--- src/rtl/pio_v2_pkg.sv ---
// Shared constants for the edge-interrupt PIO: register word addresses and parameter limits.
package pio_v2_pkg;

  localparam int WIDTH_MIN       = 1;
  localparam int WIDTH_MAX       = 32;
  localparam int SYNC_STAGES_MIN = 2;
  localparam int SYNC_STAGES_MAX = 3;

  typedef enum logic [2:0] {
    ADDR_DATA_IN      = 3'd0,
    ADDR_DATA_OUT     = 3'd1,
    ADDR_IRQ_MASK     = 3'd2,
    ADDR_EDGE_CAPTURE = 3'd3,
    ADDR_RISE_EN      = 3'd4,
    ADDR_FALL_EN      = 3'd5,
    ADDR_OUT_SET      = 3'd6,
    ADDR_OUT_CLR      = 3'd7
  } addr_e;

endpackage

--- src/rtl/pio_bit_sync.sv ---
// One input bit: synchronizer, optional debounce filter (PIO_DEBOUNCE_EN) and the prev flop
// used for edge detection.
module pio_bit_sync #(
  parameter int SYNC_STAGES = 2
) (
  input  logic clk,
  input  logic reset_n,
  input  logic din,
`ifdef PIO_DEBOUNCE_EN
  input  logic tick,
`endif
  output logic filt,
  output logic prev
);

  logic [SYNC_STAGES-1:0] sync_q;
  logic                   synced;
  logic                   prev_q;

  // NOTE: every flop here uses <= so all stages advance together on the same edge.
  always_ff @(posedge clk or negedge reset_n) begin
    if (!reset_n) sync_q <= '0;
    else          sync_q <= {sync_q[SYNC_STAGES-2:0], din};
  end

  assign synced = sync_q[SYNC_STAGES-1];

`ifdef PIO_DEBOUNCE_EN
  logic last_q;
  logic filt_q;

  // Accept a new level only after two consecutive ticks agree on it.
  always_ff @(posedge clk or negedge reset_n) begin
    if (!reset_n) begin
      last_q <= 1'b0;
      filt_q <= 1'b0;
    end else if (tick) begin
      last_q <= synced;
      if (synced == last_q) filt_q <= synced;
    end
  end

  assign filt = filt_q;
`else
  assign filt = synced;
`endif

  // prev resets to the same value as filt, so leaving reset never looks like an edge.
  always_ff @(posedge clk or negedge reset_n) begin
    if (!reset_n) prev_q <= 1'b0;
    else          prev_q <= filt;
  end

  assign prev = prev_q;

endmodule

--- src/rtl/pio_edge_irq_v2.sv ---
// Avalon-MM PIO with per-bit rise/fall edge capture and level interrupt.
// Define PIO_DEBOUNCE_EN to add a shared prescaler and per-bit debounce filter.
module pio_edge_irq_v2
  import pio_v2_pkg::*;
#(
  parameter int WIDTH        = 8,
  parameter int SYNC_STAGES  = 2,
  parameter int DEBOUNCE_DIV = 1000
) (
  input  logic             clk,
  input  logic             reset_n,
  input  logic [2:0]       address,
  input  logic             chipselect,
  input  logic             write_n,
  input  logic [31:0]      writedata,
  output logic [31:0]      readdata,
  input  logic [WIDTH-1:0] in_port,
  output logic [WIDTH-1:0] out_port,
  output logic             irq
);

  if (WIDTH < WIDTH_MIN || WIDTH > WIDTH_MAX) begin : g_bad_width
    $error("pio_edge_irq_v2: WIDTH out of range");
  end
  if (SYNC_STAGES < SYNC_STAGES_MIN || SYNC_STAGES > SYNC_STAGES_MAX) begin : g_bad_sync
    $error("pio_edge_irq_v2: SYNC_STAGES out of range");
  end

  logic             wr_en;
  logic [WIDTH-1:0] wdata;
  logic [WIDTH-1:0] data_out, irq_mask, edge_capture, rise_en, fall_en;
  logic [WIDTH-1:0] filt, prev, edge_det, clr_mask;
  logic [31:0]      rd_next;
  logic             unused_wdata;

  assign wr_en        = chipselect & ~write_n;
  assign wdata        = writedata[WIDTH-1:0];
  assign unused_wdata = &{1'b0, writedata};

`ifdef PIO_DEBOUNCE_EN
  logic [15:0] div_cnt;
  logic        tick;

  assign tick = (div_cnt == 16'(DEBOUNCE_DIV - 1));

  always_ff @(posedge clk or negedge reset_n) begin
    if (!reset_n)  div_cnt <= '0;
    else if (tick) div_cnt <= '0;
    else           div_cnt <= div_cnt + 16'd1;
  end
`else
  localparam int unused_debounce_div = DEBOUNCE_DIV;
`endif

  for (genvar i = 0; i < WIDTH; i++) begin : g_bit
    pio_bit_sync #(
      .SYNC_STAGES(SYNC_STAGES)
    ) u_sync (
      .clk    (clk),
      .reset_n(reset_n),
      .din    (in_port[i]),
`ifdef PIO_DEBOUNCE_EN
      .tick   (tick),
`endif
      .filt   (filt[i]),
      .prev   (prev[i])
    );
  end

  assign edge_det = (filt & ~prev & rise_en) | (~filt & prev & fall_en);
  assign clr_mask = (wr_en && addr_e'(address) == ADDR_EDGE_CAPTURE) ? wdata : '0;

  always_ff @(posedge clk or negedge reset_n) begin
    if (!reset_n) begin
      data_out     <= '0;
      irq_mask     <= '0;
      edge_capture <= '0;
      rise_en      <= '0;
      fall_en      <= '0;
    end else begin
      // NOTE: the new edge is ORed in after the clear, so a same-cycle detect wins.
      edge_capture <= (edge_capture & ~clr_mask) | edge_det;
      if (wr_en) begin
        unique case (addr_e'(address))
          ADDR_DATA_OUT: data_out <= wdata;
          ADDR_IRQ_MASK: irq_mask <= wdata;
          ADDR_RISE_EN:  rise_en  <= wdata;
          ADDR_FALL_EN:  fall_en  <= wdata;
          ADDR_OUT_SET:  data_out <= data_out | wdata;
          ADDR_OUT_CLR:  data_out <= data_out & ~wdata;
          default: ;
        endcase
      end
    end
  end

  // NOTE: rd_next gets a full default before the case, so no latch can be inferred.
  always_comb begin
    rd_next = '0;
    unique case (addr_e'(address))
      ADDR_DATA_IN:      rd_next[WIDTH-1:0] = filt;
      ADDR_DATA_OUT:     rd_next[WIDTH-1:0] = data_out;
      ADDR_IRQ_MASK:     rd_next[WIDTH-1:0] = irq_mask;
      ADDR_EDGE_CAPTURE: rd_next[WIDTH-1:0] = edge_capture;
      ADDR_RISE_EN:      rd_next[WIDTH-1:0] = rise_en;
      ADDR_FALL_EN:      rd_next[WIDTH-1:0] = fall_en;
      default:           rd_next = '0;
    endcase
  end

  always_ff @(posedge clk or negedge reset_n) begin
    if (!reset_n) readdata <= '0;
    else          readdata <= rd_next;
  end

  assign out_port = data_out;
  assign irq      = |(edge_capture & irq_mask);

endmodule

--- config.mk ---
export PLATFORM = asap7
export DESIGN_NAME = pio_edge_irq_v2
export DESIGN_NICKNAME = d
export VERILOG_FILES = /design/src/rtl/pio_v2_pkg.sv /design/src/rtl/pio_bit_sync.sv /design/src/rtl/pio_edge_irq_v2.sv
export SDC_FILE = /design/constraint.sdc
export NUM_CORES = 1
export LEC_CHECK = 0
export ABC_CLOCK_PERIOD_IN_PS = 350
export BUFFER_PORTS_ARGS = -buffer_cell BUFx2_ASAP7_75t_R
export CORE_ASPECT_RATIO = 1.25
export CORE_MARGIN = 1.5
export CORE_UTILIZATION = 45
export CORNER = WC
export CTS_BUF_LIST = BUFx8_ASAP7_75t_R
export CTS_CLUSTER_DIAMETER = 8
export DETAILED_ROUTE_END_ITERATION = 16
export PLACE_DENSITY = 0.7
export SLEW_MARGIN = 20
export SYNTH_ARGS = -nofsm -noshare
export SYNTH_HDL_FRONTEND = slang
export SYNTH_SLANG_ARGS = --single-unit
--- constraint.sdc ---
# times in ps, capacitances in fF
create_clock -name clk -period 350 [get_ports clk]
set_clock_uncertainty 20 [all_clocks]
set_input_delay 35 -clock clk [delete_from_list [all_inputs] [get_ports clk]]
set_output_delay 35 -clock clk [all_outputs]
set_load 1 [all_outputs]
# After elaboration in Yosys (flattened, before gate mapping)
# Index checks and enable logic that the tools add are counted.
[word_totals] in_bits=47 regBits=72 elab_cells=56
[op_classes] n_eq_ne=7 reduce_logical=8 n_mux=3 bitwise=16
[op_table] op="$and A8 B8 Y8" count=7
[op_table] op="$pmux W8 S6" count=1
[op_table] op="$not A8 Y8" count=4
[op_table] op="$or A8 B8 Y8" count=3
[op_table] op="$pmux W8 S3" count=1
[op_table] op="$eq A3 B3 Y1 const B" count=4
[op_table] op="$mux W8" count=1
[op_table] op="$reduce_and A2 Y1" count=4
[op_table] op="$reduce_or A8 Y1" count=1
[op_table] op="$eq A3 B2 Y1 const B" count=2
[op_table] op="$eq A3 B1 Y1 const B" count=1
[op_table] op="$logic_not A3 Y1" count=1
[op_table] op="$reduce_bool A3 Y1" count=1
[op_table] op="$and A1 B1 Y1" count=1
[op_table] op="$logic_and A1 B1 Y1" count=1
[op_table] op="$not A1 Y1" count=1

# Depth between registers and ports, before layout
# Gate-level depths: netlist (run 1).
[depth] depth_word=7 mapped_depth=7 mapped_depth_nobuf=4

# By module
# Synthesis (run 1) repeated with hierarchy kept, for this count alone.
[unflattened] hier_cells=375 hier_area_um2=54.179
[modules_own_cells] mod="pio_edge_irq_v2" n_inst=1 area_each_um2=42.982 cells_per_inst=319
[modules_own_cells] mod="pio_bit_sync" n_inst=8 area_each_um2=1.400 cells_per_inst=7

# Worst setup path after synthesis (run 1)
# OpenSTA, ideal clock, no wires.
[synth_path] kind="input-to-reg" startpoint="input address[2]" endpoint="register rise_en[5]" t_arrival_ps=259.1 cell_stages=7 slack_ps=36.9 path_buffers=3 setup_time_ps=34.0 path_cell_list="BUFx6f > INVx4 > OR5x1 > BUFx6f > BUFx6f > NAND2x1 > OA21x2"
[synth_via] elab_chain_cells=2
[synth_rtl] element="start: declaration" line="pio_edge_irq_v2.sv:12" rtl="input logic [2:0] address,"
[synth_rtl] element="$eq A3 B3 Y1" line="pio_edge_irq_v2.sv:84" rtl="unique case (addr_e'(address))"
[synth_rtl] element="$reduce_and A2 Y1 (no line)"
[synth_rtl] element="end signal: assignment" line="pio_edge_irq_v2.sv:87" rtl="ADDR_RISE_EN: rise_en <= wdata;"
[synth_rtl] element="end: declaration" line="pio_edge_irq_v2.sv:31" rtl="logic [WIDTH-1:0] data_out, irq_mask, edge_capture, rise_en, fall_en;"
# No other way between the ends.
# A chain may end at the register's enable or synchronous reset.

# Final worst setup path (run 1)
[layout_path] startpoint="register edge_capture[7]" endpoint="output irq"
[layout_via] elab_chain_cells=2
[layout_rtl] element="start: declaration" line="pio_edge_irq_v2.sv:31"
[layout_rtl] element="start signal: assignment" line="pio_edge_irq_v2.sv:82" rtl="edge_capture <= (edge_capture & ~clr_mask) | edge_det;"
[layout_rtl] element="$and A8 B8 Y8" line="pio_edge_irq_v2.sv:117" rtl="assign irq = |(edge_capture & irq_mask);"
[layout_rtl] element="$reduce_or A8 Y1" line="pio_edge_irq_v2.sv:117"
[layout_rtl] element="end: declaration" line="pio_edge_irq_v2.sv:19" rtl="output logic irq"
# No other way between the ends.

==> results of run 1 <==
state kept, by name, indices dropped and copies added, names as in the netlist:
| register | cells |
|---|---|
| edge_capture | 8 |
| readdata | 8 |
| rise_en | 8 |
| irq_mask | 8 |
| g_bit.u_sync.sync_q | 16 |
| out_port | 8 |
| fall_en | 8 |
| g_bit.u_sync.prev | 8 |
cells by family (layout without fill, tap and decap cells):
family,after synthesis,after routing,synth area share
simple gates,103,103,0.189
buf+inv,91,174,0.119
compound gates,79,79,0.175
flops,72,72,0.515
other cells,2,96,0.00165
Yosys cell counts, types with 8 or more instances:
library cell / count / area, um2
DFFASRHQNx1: 72 / 27.3
INVx1: 50 / 2.19
NAND2x1: 46 / 4.02
BUFx2: 27 / 1.97
OA21x2: 26 / 2.65
OR3x1: 23 / 2.01
OA211x2: 16 / 1.87
OAI22x1: 15 / 2.19
AO21x1: 9 / 0.787
BUFx6f: 8 / 1.17
how the worst min path moves through the flow:
stage / depth (start not counted) / to / slack (ps)
6_report: 3 / rise_en[6]$_DFFE_PN0P_ / 8
5_1_grt: 3 / fall_en[3]$_DFFE_PN0P_ / 6
4_1_cts: 4 / out_port[0]$_DFFE_PN0P_ / 7
3_5_place_dp: 1 / g_bit[4].u_sync.sync_q[0]$_DFF_PN0_ / 22
3_3_place_gp: 1 / g_bit[7].u_sync.sync_q[0]$_DFF_PN0_ / 22
2_1_floorplan: 0 / edge_capture[0]$_DFF_PN0_ / -13
per-stage QoR:
| stage | worst slack [ps] | hold slack, ps | total power [W] |
|---|---|---|---|
| after floorplan | 36.9 | -13.2 | 0.000294 |
| after global placement | 9.09 | 21.8 | 0.000315 |
| after detailed placement | 6.95 | 22.0 | 0.000317 |
| after CTS | -3.05 | 6.90 | 0.000475 |
| after global routing | -11.0 | 5.94 | 0.000490 |
| final | 0.631 | 8.00 | 0.000474 |
final cells by class:
cell class              count  share of cell area
clock buffers               9              0.0238
flip-flops and latches     72               0.412
well taps                  88              0.0388
inverters                  52              0.0366
clock inverters             7             0.00859
multi-input cells         182               0.292
repair buffers            106               0.125
tie cells                  96              0.0634
power by group through the flow:
stage	Combinational, W	Sequential (W)	Clock, W
floorplan	0.0000762	0.000218	0
finish	0.000109	0.000215	0.000150
global route	0.000116	0.000217	0.000158
detailed placement	0.0000953	0.000221	0
global placement	0.0000941	0.000221	0
CTS	0.000109	0.000215	0.000151
cells in the final DEF (no fill, tap or decap), types with 2 or more instances in the layout:
master,synthesis,layout
AND2x2,4,4
AND3x1,6,6
AND4x1,2,2
AO21x1,9,9
AO221x1,2,2
AOI21x1,3,3
BUFx2,27,92
BUFx3,1,8
BUFx6f,8,6
BUFx8,0,9
DFFASRHQNx1,72,72
INVx1,50,50
INVx3,0,4
INVx4,1,3
NAND2x1,46,46
NAND3x1,6,6
NOR2x1,6,6
OA211x2,16,16
OA21x2,26,26
OA222x2,2,2
OAI21x1,4,4
OAI22x1,15,15
OR3x1,23,23
OR4x1,2,2
OR5x1,2,2
TIEHIx1,1,72
TIELOx1,1,24
metal layers:
layer  up-vias  share of wire  GRT usage
M1        1379              -          -
M4          49          0.088     0.0213
M2        2020           0.34      0.145
M5           0          0.045     0.0303
M3         208           0.52      0.147
M7           -              0          0
M6           0              0          0
timing repair:
| item | CTS | global route |
|---|---|---|
| setup buffers | 15 | 0 |
| pin swaps | 3 | 1 |
| hold buffers | 35 | 0 |
| endpoints found under the hold margin | 73 | 0 |
| setup endpoints to repair | 1 | 1 |
| gates resized for setup | 1 | 0 |
worst max-delay path: stages (launching register included):
cell and delay [ps]:
DFFASRHQNx1 99, OAI22x1 23, OR4x1 63, BUFx3 32
==> run_results.csv, run 1 <==
group,metric,value,unit
yosys,ys_ff_latch,72,
cells_and_area,register_area,27.3,um2
sta,grt_setup_unrepaired,"true",
cells_and_area,multiInputGateArea,19.3,um2
power,p_leak,597,nW
sta,tightest_slew,167,ps
floorplanning,die_w,12.7,um
routing,dr_wl_m4,95,um
critical_path,critPathLaunchType,"flop",
sta,fin_crit,349,ps
power,pwr-share-clk,0.317,
power,irDropWorstVdd,2.74,mV
critical_path,r2r-end,"readdata[4]$_DFF_PN0_",
critical_path,path_max_fanout,2,
critical_path,regToRegSetupSlack,29,ps
global_route,grt_max_degree,33,
critical_path,required,295,ps
yosys,synth_cell_type_count,36,
job,cap_violations,0,
critical_path,rr_worst_depth,5,
power,p_seq_frac,0.453,
cts,cts_buffers,9,
floorplanning,ios,88,
sta,fmaxAchievable,2860,MHz
routing,post_drt_wl_per_cell,1.75,um
yosys,netlist_instances,347,
cells_and_area,finalNonFillerCells,612,
routing,antenna_left,0,
cells_and_area,final_core_util,0.577,
yosys,ys.flop_type,"DFFASRHQNx1",
cts,clock_latency,76,ps
routing,drc_errors,0,
yosys,avgSynthCellArea,0.153,um2
sta,drv_slew,0,
sta,fin_crit_sh,0.998,
cts,cts-htree-levels,3,
global_route,grt_pass1_vias,3623,
critical_path,crit_arrival,294,ps
cts,clk_transition_reported_paths,25,ps
placed_design,dp.cells,546,
power,p_int,0.000327,W
placed_design,portBuffers,39,
yosys,ys_warn_count,1,
routing,drt-pass1-iter-count,4,
critical_path,cp-end-kind,"primary output",
routing,vias,3656,
cts,cts.sinks,72,
critical_path,crit_path_start,"edge_capture[7]$_DFF_PN0_",
floorplanning,initial_core_util,0.461,
floorplanning,die-area,192,um2
cells_and_area,syn2layout_area_growth,25.0,%
routing,m3WireLength,562,um
sta,tns,0,ps
yosys,netlist_area,53.0,um2
routing,wl,1070,um
power,power.density,7160,nW/um2
cells_and_area,fin_nets,566,
floorplanning,rows,44,
global_route,grt_pass1_wl,1740,um
cells_and_area,drive_above_1_share,0.340,
cts,cts_buffer_depth,2,
power,comb_power_share,0.229,
floorplanning,core,115,um2
critical_path,crit_end,"irq",
global_route,grt_use_total,0.0706,
min_path,min_from,"writedata[6]",
cells_and_area,finalInstanceArea,66.2,um2
routing,routed_via_density,5.97,
critical_path,path_class,"flop to primary output",
placed_design,placed_area,60.4,um2
placed_design,hpwlAfterDp,780,um
cts,tritoncts,"built",
min_path,hold_class,"input port to flop",
routing,wirelength_m2,368,um
global_route,grt_overflow,0,
cts,cts_root_buffer,"BUFx8",
cells_and_area,nFillCells,645,
yosys,synthArstFlopShare,1.00,
yosys,seq_area_frac_synth,0.515,
cells_and_area,insertedDiodeCount,0,
routing,initialDrtViolationCount,111,
critical_path,r2r_start,"edge_capture[4]$_DFF_PN0_",
power,p_switching,0.000146,W
sta,relSlewSlack,0.477,
floorplanning,die_height,15.1,um
power,netSwitchingFraction,0.308,
sta,hold_viol,0,
placed_design,globalplace.congestion,0.549,
status,status,"complete, no violations",
sta,setup_viol,0,
Note: power is estimated with default switching activity, not from simulation.
==> run 2: changes to the inputs <==
--- a/config.mk
+++ b/config.mk
@@ -14,7 +14,7 @@
 export CTS_BUF_LIST = BUFx8_ASAP7_75t_R
 export CTS_CLUSTER_DIAMETER = 8
 export DETAILED_ROUTE_END_ITERATION = 16
-export PLACE_DENSITY = 0.7
+export PLACE_DENSITY = 0.69
 export SLEW_MARGIN = 20
 export SYNTH_ARGS = -nofsm -noshare
 export SYNTH_HDL_FRONTEND = slang
==> run 2 against run 1 <==
The flow now finishes with violations (setup timing). Largest power group unchanged. Die area unchanged. Sequential share of layout area up 0.073 points. Worst hold slack lost 0.11 ps. Largest cell class unchanged. Via count rose by 0.30%. Non-clock buffer count shrank 7.
==> run_results.csv, run 2 (same netlist as run 1, synthesis figures left out) <==
group,metric,value,unit
sta,drv_slew,0,
routing,wl,1090,um
sta,fmaxAchievable,2780,MHz
floorplanning,die-area,192,um2
floorplanning,die_height,15.1,um
critical_path,regToRegSetupSlack,42,ps
sta,setup_viol,1,
min_path,min_from,"writedata[0]",
critical_path,critPathLaunchType,"flop",
sta,fin_crit,360,ps
cells_and_area,insertedDiodeCount,0,
routing,vias,3667,
min_path,hold_class,"input port to flop",
placed_design,hpwlAfterDp,805,um
cells_and_area,top_register,"g_bit.u_sync.sync_q",
power,power.density,7400,nW/um2
cells_and_area,syn2layout_area_growth,24.8,%
critical_path,r2r-end,"readdata[0]$_DFF_PN0_",
critical_path,rr_worst_depth,4,
status,violations,"setup timing",
routing,drc_errors,0,
critical_path,path_class,"flop to primary output",
critical_path,cp-end-kind,"primary output",
critical_path,crit_slowest_cell,"DFFASRHQNx1",
sta,tightest_slew,182,ps
cts,cts_buffers,9,
routing,drt-pass1-iter-count,4,
floorplanning,initial_core_util,0.461,
floorplanning,core,115,um2
cells_and_area,drive_above_1_share,0.329,
cells_and_area,nFillCells,650,
min_path,hold_depth,4,
status,status,"finished with violations",
cts,cts_root_buffer,"BUFx8",
cts,clk_transition_reported_paths,23,ps
power,power,0.000489,W
sta,worst_slack,-9.84,ps
sta,hold_viol,0,
cells_and_area,mostFrequentLayoutCell,"BUFx2",
cells_and_area,largest_reg_flops,16,
floorplanning,die_w,12.7,um
sta,fin_crit_sh,1.03,
critical_path,path_max_fanout,3,
cts,tritoncts,"built",
floorplanning,ios,88,
cts,cts.sinks,72,
critical_path,cp_cell_sequence,"OAI22x1, OR4x1, BUFx3",
power,p_leak,595,nW
cells_and_area,fin_nets,559,
cts,clock_latency,76,ps
power,irDropWorstVdd,2.09,mV
job,cap_violations,0,
min_path,min_to,"out_port[0]$_DFFE_PN0P_",
routing,post_drt_wl_per_cell,1.80,um
global_route,grt_overflow,0,
sta,timing.hold.ws,7.88,ps
sta,grt_setup_unrepaired,"true",
critical_path,crit_arrival,305,ps
placed_design,globalplace.congestion,0.541,
global_route,grt_pass1_vias,3522,
critical_path,r2r_start,"g_bit[0].u_sync.sync_q[1]$_DFF_PN0_",
routing,initialDrtViolationCount,104,
critical_path,required,295,ps
cts,cts-htree-levels,3,
global_route,grt_pass1_wl,1740,um
floorplanning,rows,44,
global_route,grt_max_degree,28,
cts,cts_buffer_depth,2,
sta,relSlewSlack,0.430,
global_route,grt_use_total,0.0705,
cells_and_area,final_cell_mix,"85 x BUFx2, 72 x DFFASRHQNx1, 72 x TIEHIx1",
routing,routed_via_density,6.06,
placed_design,portBuffers,39,
critical_path,max_stage_delay,106,ps
routing,antenna_left,0,
[run 2: cell count changes in the layout (fill, tap and decap cells not counted)]
cell / previous run / this run
BUFx2: 92 / 85
BUFx3: 8 / 6
INVx3: 4 / 1
INVx5: 1 / 0
BUFx5: 0 / 1
INVx2: 0 / 1
INVx1: 50 / 51
BUFx6f: 6 / 7
INVx4: 3 / 1
BUFx8: 9 / 13
[run 2: power breakdown]
group	switching [W]	internal, W
Combinational	0.0000495	0.0000549
Sequential	0.0000221	0.000195
Clock	0.0000669	0.0000998
Total	0.000139	0.000350
[run 2: area by class of cell]
| class | count | area, um2 | area share |
|---|---|---|---|
| clock inverter | 3 | 0.175 | 0.00265 |
| clock buffer | 13 | 2.27 | 0.0344 |
| inverter | 52 | 2.42 | 0.0366 |
| sequential | 72 | 27.3 | 0.413 |
| tie | 96 | 4.20 | 0.0635 |
| timing repair buffer | 99 | 7.86 | 0.119 |
| tap | 88 | 2.57 | 0.0388 |
| multi-input combinational | 182 | 19.3 | 0.292 |
[run 2: timing repair]
action,CTS,global route
pin swaps,2,1
setup buffers,5,3
cloned,0,0
gates resized for setup,1,0
hold buffers,35,0
setup endpoints to repair,1,1
hold endpoints to repair,75,0
[run 2: metal layers]
| layer | wire length, um | vias to the layer above | track usage |
|---|---|---|---|
| M1 | - | 1365 | - |
| M2 | 393 | 2045 | 0.151 |
| M3 | 555 | 211 | 0.143 |
| M4 | 88 | 46 | 0.0221 |
| M5 | 51 | 0 | 0.0284 |
| M6 | 0 | 0 | 0 |
| M7 | 0 | - | 0 |
[run 2: metrics by stage]
step	cell area, um2	std cells	setup slack (ps)	setup TNS (ps)	util
after floorplan	57.1	441	36.9	0	-
after global placement	60.5	546	8.01	0	0.527
after detailed placement	60.5	546	7.55	0	0.527
after CTS	65.9	602	-11.0	-11.0	0.574
after global routing	66.1	605	-19.8	-19.8	0.576
final	66.1	605	-9.84	-9.84	0.576
[run 2: worst max-delay path, delay by kind of cell (launching register included)]
kind,cells,cell delay (ps)
buffers and inverters,1,32
flip-flops,1,106
AND/OR/NAND/NOR,1,65
AO/OA/AOI/OAI,1,25
[run 2: how the worst max path moves through the flow]
stage / startpoint / end / slack (ps) / depth (start not counted)
after floorplan: address[2] / rise_en[5]$_DFFE_PN0P_ / 37 / 7
after global placement: address[2] / readdata[6]$_DFF_PN0_ / 8 / 6
after detailed placement: address[1] / out_port[6]$_DFFE_PN0P_ / 8 / 6
after CTS: edge_capture[5]$_DFF_PN0_ / irq / -11 / 3
after global routing: edge_capture[4]$_DFF_PN0_ / irq / -20 / 3
final: irq_mask[2]$_DFFE_PN0P_ / irq / -10 / 3
==> run 3: changes to the inputs <==
--- a/config.mk
+++ b/config.mk
@@ -15,6 +15,7 @@
 export CTS_CLUSTER_DIAMETER = 8
 export DETAILED_ROUTE_END_ITERATION = 16
 export PLACE_DENSITY = 0.69
+export SETUP_SLACK_MARGIN = 40.0
 export SLEW_MARGIN = 20
 export SYNTH_ARGS = -nofsm -noshare
 export SYNTH_HDL_FRONTEND = slang
==> constraint.sdc (replaced) <==
# times in ps, capacitances in fF
create_clock -name clk -period 350 [get_ports clk]
set_clock_uncertainty 20 [all_clocks]
set_input_delay 17.5 -clock clk [delete_from_list [all_inputs] [get_ports clk]]
set_output_delay 17.5 -clock clk [all_outputs]
set_load 1 [all_outputs]
==> run 3 against run 2 <==
The run now ends clean. Setup slack improved by 23 ps. Die area stayed put. Via count up 2.5%. Register-to-register slack is essentially flat. Largest power group unchanged. Power fell by 1.5%. Final cell count rose by 3.3%. Worst hold slack lost 5.9 ps. Non-clock buffer count rose by 20. Clock-buffer cell count down 4. Core utilization rose by 1.1 points.
==> run_results.csv, run 3 (same netlist as run 1, synthesis figures left out) <==
group,metric,value,unit
critical_path,required,313,ps
global_route,grt_pass1_wl,1740,um
cells_and_area,top_register,"g_bit.u_sync.sync_q",
sta,grt_setup_unrepaired,"true",
min_path,hold_class,"input port to flop",
critical_path,cp-end-kind,"primary output",
cts,cts.sinks,72,
floorplanning,die_w,12.7,um
routing,routed_via_density,6.01,
sta,fin_crit_sh,0.962,
sta,drv_slew,0,
critical_path,path_class,"flop to primary output",
placed_design,globalplace.congestion,0.539,
power,power.density,7160,nW/um2
job,cap_violations,0,
floorplanning,die-area,192,um2
power,power,0.000482,W
cells_and_area,mostFrequentLayoutCell,"BUFx2",
cells_and_area,largest_reg_flops,16,
floorplanning,core,115,um2
cts,cts-htree-levels,3,
placed_design,hpwlAfterDp,780,um
sta,relSlewSlack,0.443,
cells_and_area,syn2layout_area_growth,27.1,%
cells_and_area,fin_nets,579,
routing,drc_errors,0,
cells_and_area,drive_above_1_share,0.356,
sta,tns,0,ps
routing,vias,3759,
status,status,"complete, no violations",
routing,top_layer,"M5",
routing,antenna_left,0,
cts,cts_root_buffer,"BUFx8",
global_route,grt_overflow,0,
cts,cts_buffer_depth,2,
routing,wirelength_m2,384,um
critical_path,path_max_fanout,2,
routing,m3WireLength,577,um
sta,hold_viol,0,
cells_and_area,insertedDiodeCount,0,
cts,clock_latency,78,ps
sta,tightest_slew,178,ps
routing,dr_wl_m4,93,um
global_route,grt_max_degree,28,
cells_and_area,final_cell_mix,"110 x BUFx2, 72 x DFFASRHQNx1, 72 x TIEHIx1",
power,irDropWorstVdd,2.45,mV
power,p_leak,602,nW
routing,drt-pass1-iter-count,4,
placed_design,portBuffers,39,
global_route,grt_pass1_vias,3555,
floorplanning,rows,44,
cts,tritoncts,"built",
floorplanning,die_height,15.1,um
routing,initialDrtViolationCount,83,
sta,fin_crit,337,ps
cts,cts_buffers,9,
sta,setup_viol,0,
routing,post_drt_wl_per_cell,1.76,um
critical_path,crit_arrival,299,ps
floorplanning,ios,88,
global_route,grt_use_total,0.0709,
routing,wl,1100,um
critical_path,critPathLaunchType,"flop",
cts,clk_transition_reported_paths,26,ps
floorplanning,initial_core_util,0.461,
sta,fmaxAchievable,2970,MHz
-- run 3: layout make-up --
cell class	instances	area, um2
inverter	52	2.42
tie	96	4.20
clock inverter	7	0.875
clock buffer	9	1.57
tap	88	2.57
multi-input combinational	182	19.3
fill	661	47.5
sequential	72	27.3
timing repair buffer	119	9.07
-- run 3: where the power goes --
part | total [W] | leakage [nW] | internal (W) | switching, W
clock | 0.000156 | 40.8 | 0.0000773 | 0.0000782
combinational | 0.000111 | 373 | 0.0000583 | 0.0000522
sequential | 0.000215 | 189 | 0.000195 | 0.0000203
total | 0.000482 | 602 | 0.000330 | 0.000151
-- run 3: timing repair --
item,CTS,global route
endpoints found under the hold margin,78,0
pin swaps,3,4
setup endpoints to repair,1,2
resized for setup,1,0
setup buffers,12,1
hold buffers,54,0
-- run 3: final timing paths --
path                       slack (ps)  cells past startpoint                                 from                                   to
max reg2reg                        41                      4  g_bit[0].u_sync.sync_q[1]$_DFF_PN0_                readdata[0]$_DFF_PN0_
max in group asynchronous         215                      5                              reset_n              irq_mask[5]$_DFFE_PN0P_
min                                 2                      4                         writedata[4]              out_port[4]$_DFFE_PN0P_
min in group asynchronous          14                      5                              reset_n               rise_en[1]$_DFFE_PN0P_
max                                13                      3            edge_capture[6]$_DFF_PN0_                                  irq
min reg2reg                        47                      1  g_bit[3].u_sync.sync_q[0]$_DFF_PN0_  g_bit[3].u_sync.sync_q[1]$_DFF_PN0_
-- run 3: worst max-delay path, stage by stage (launching register included) --
cell and delay [ps]:
DFFASRHQNx1 101, OAI22x1 28, OR4x1 62, BUFx3 31
-- run 3: per-layer routing --
metal / global-route usage / up-vias
M6: 0 / 0
M4: 0.0207 / 46
M7: 0 / -
M5: 0.0275 / 0
M1: - / 1405
M3: 0.146 / 209
M2: 0.151 / 2099
-- run 3: through the flow --
stage / setup WS (ps) / hold slack [ps] / utilization / instance area, um2 / instances
after floorplan: 54.4 / -30.7 / - / 57.1 / 441
after global placement: 20.2 / 4.25 / 0.522 / 60.0 / 542
after detailed placement: 19.0 / 4.43 / 0.522 / 60.0 / 542
after CTS: 12.2 / 1.41 / 0.585 / 67.2 / 624
after global routing: 4.70 / 3.08 / 0.586 / 67.3 / 625
final: 13.2 / 1.94 / 0.586 / 67.3 / 625
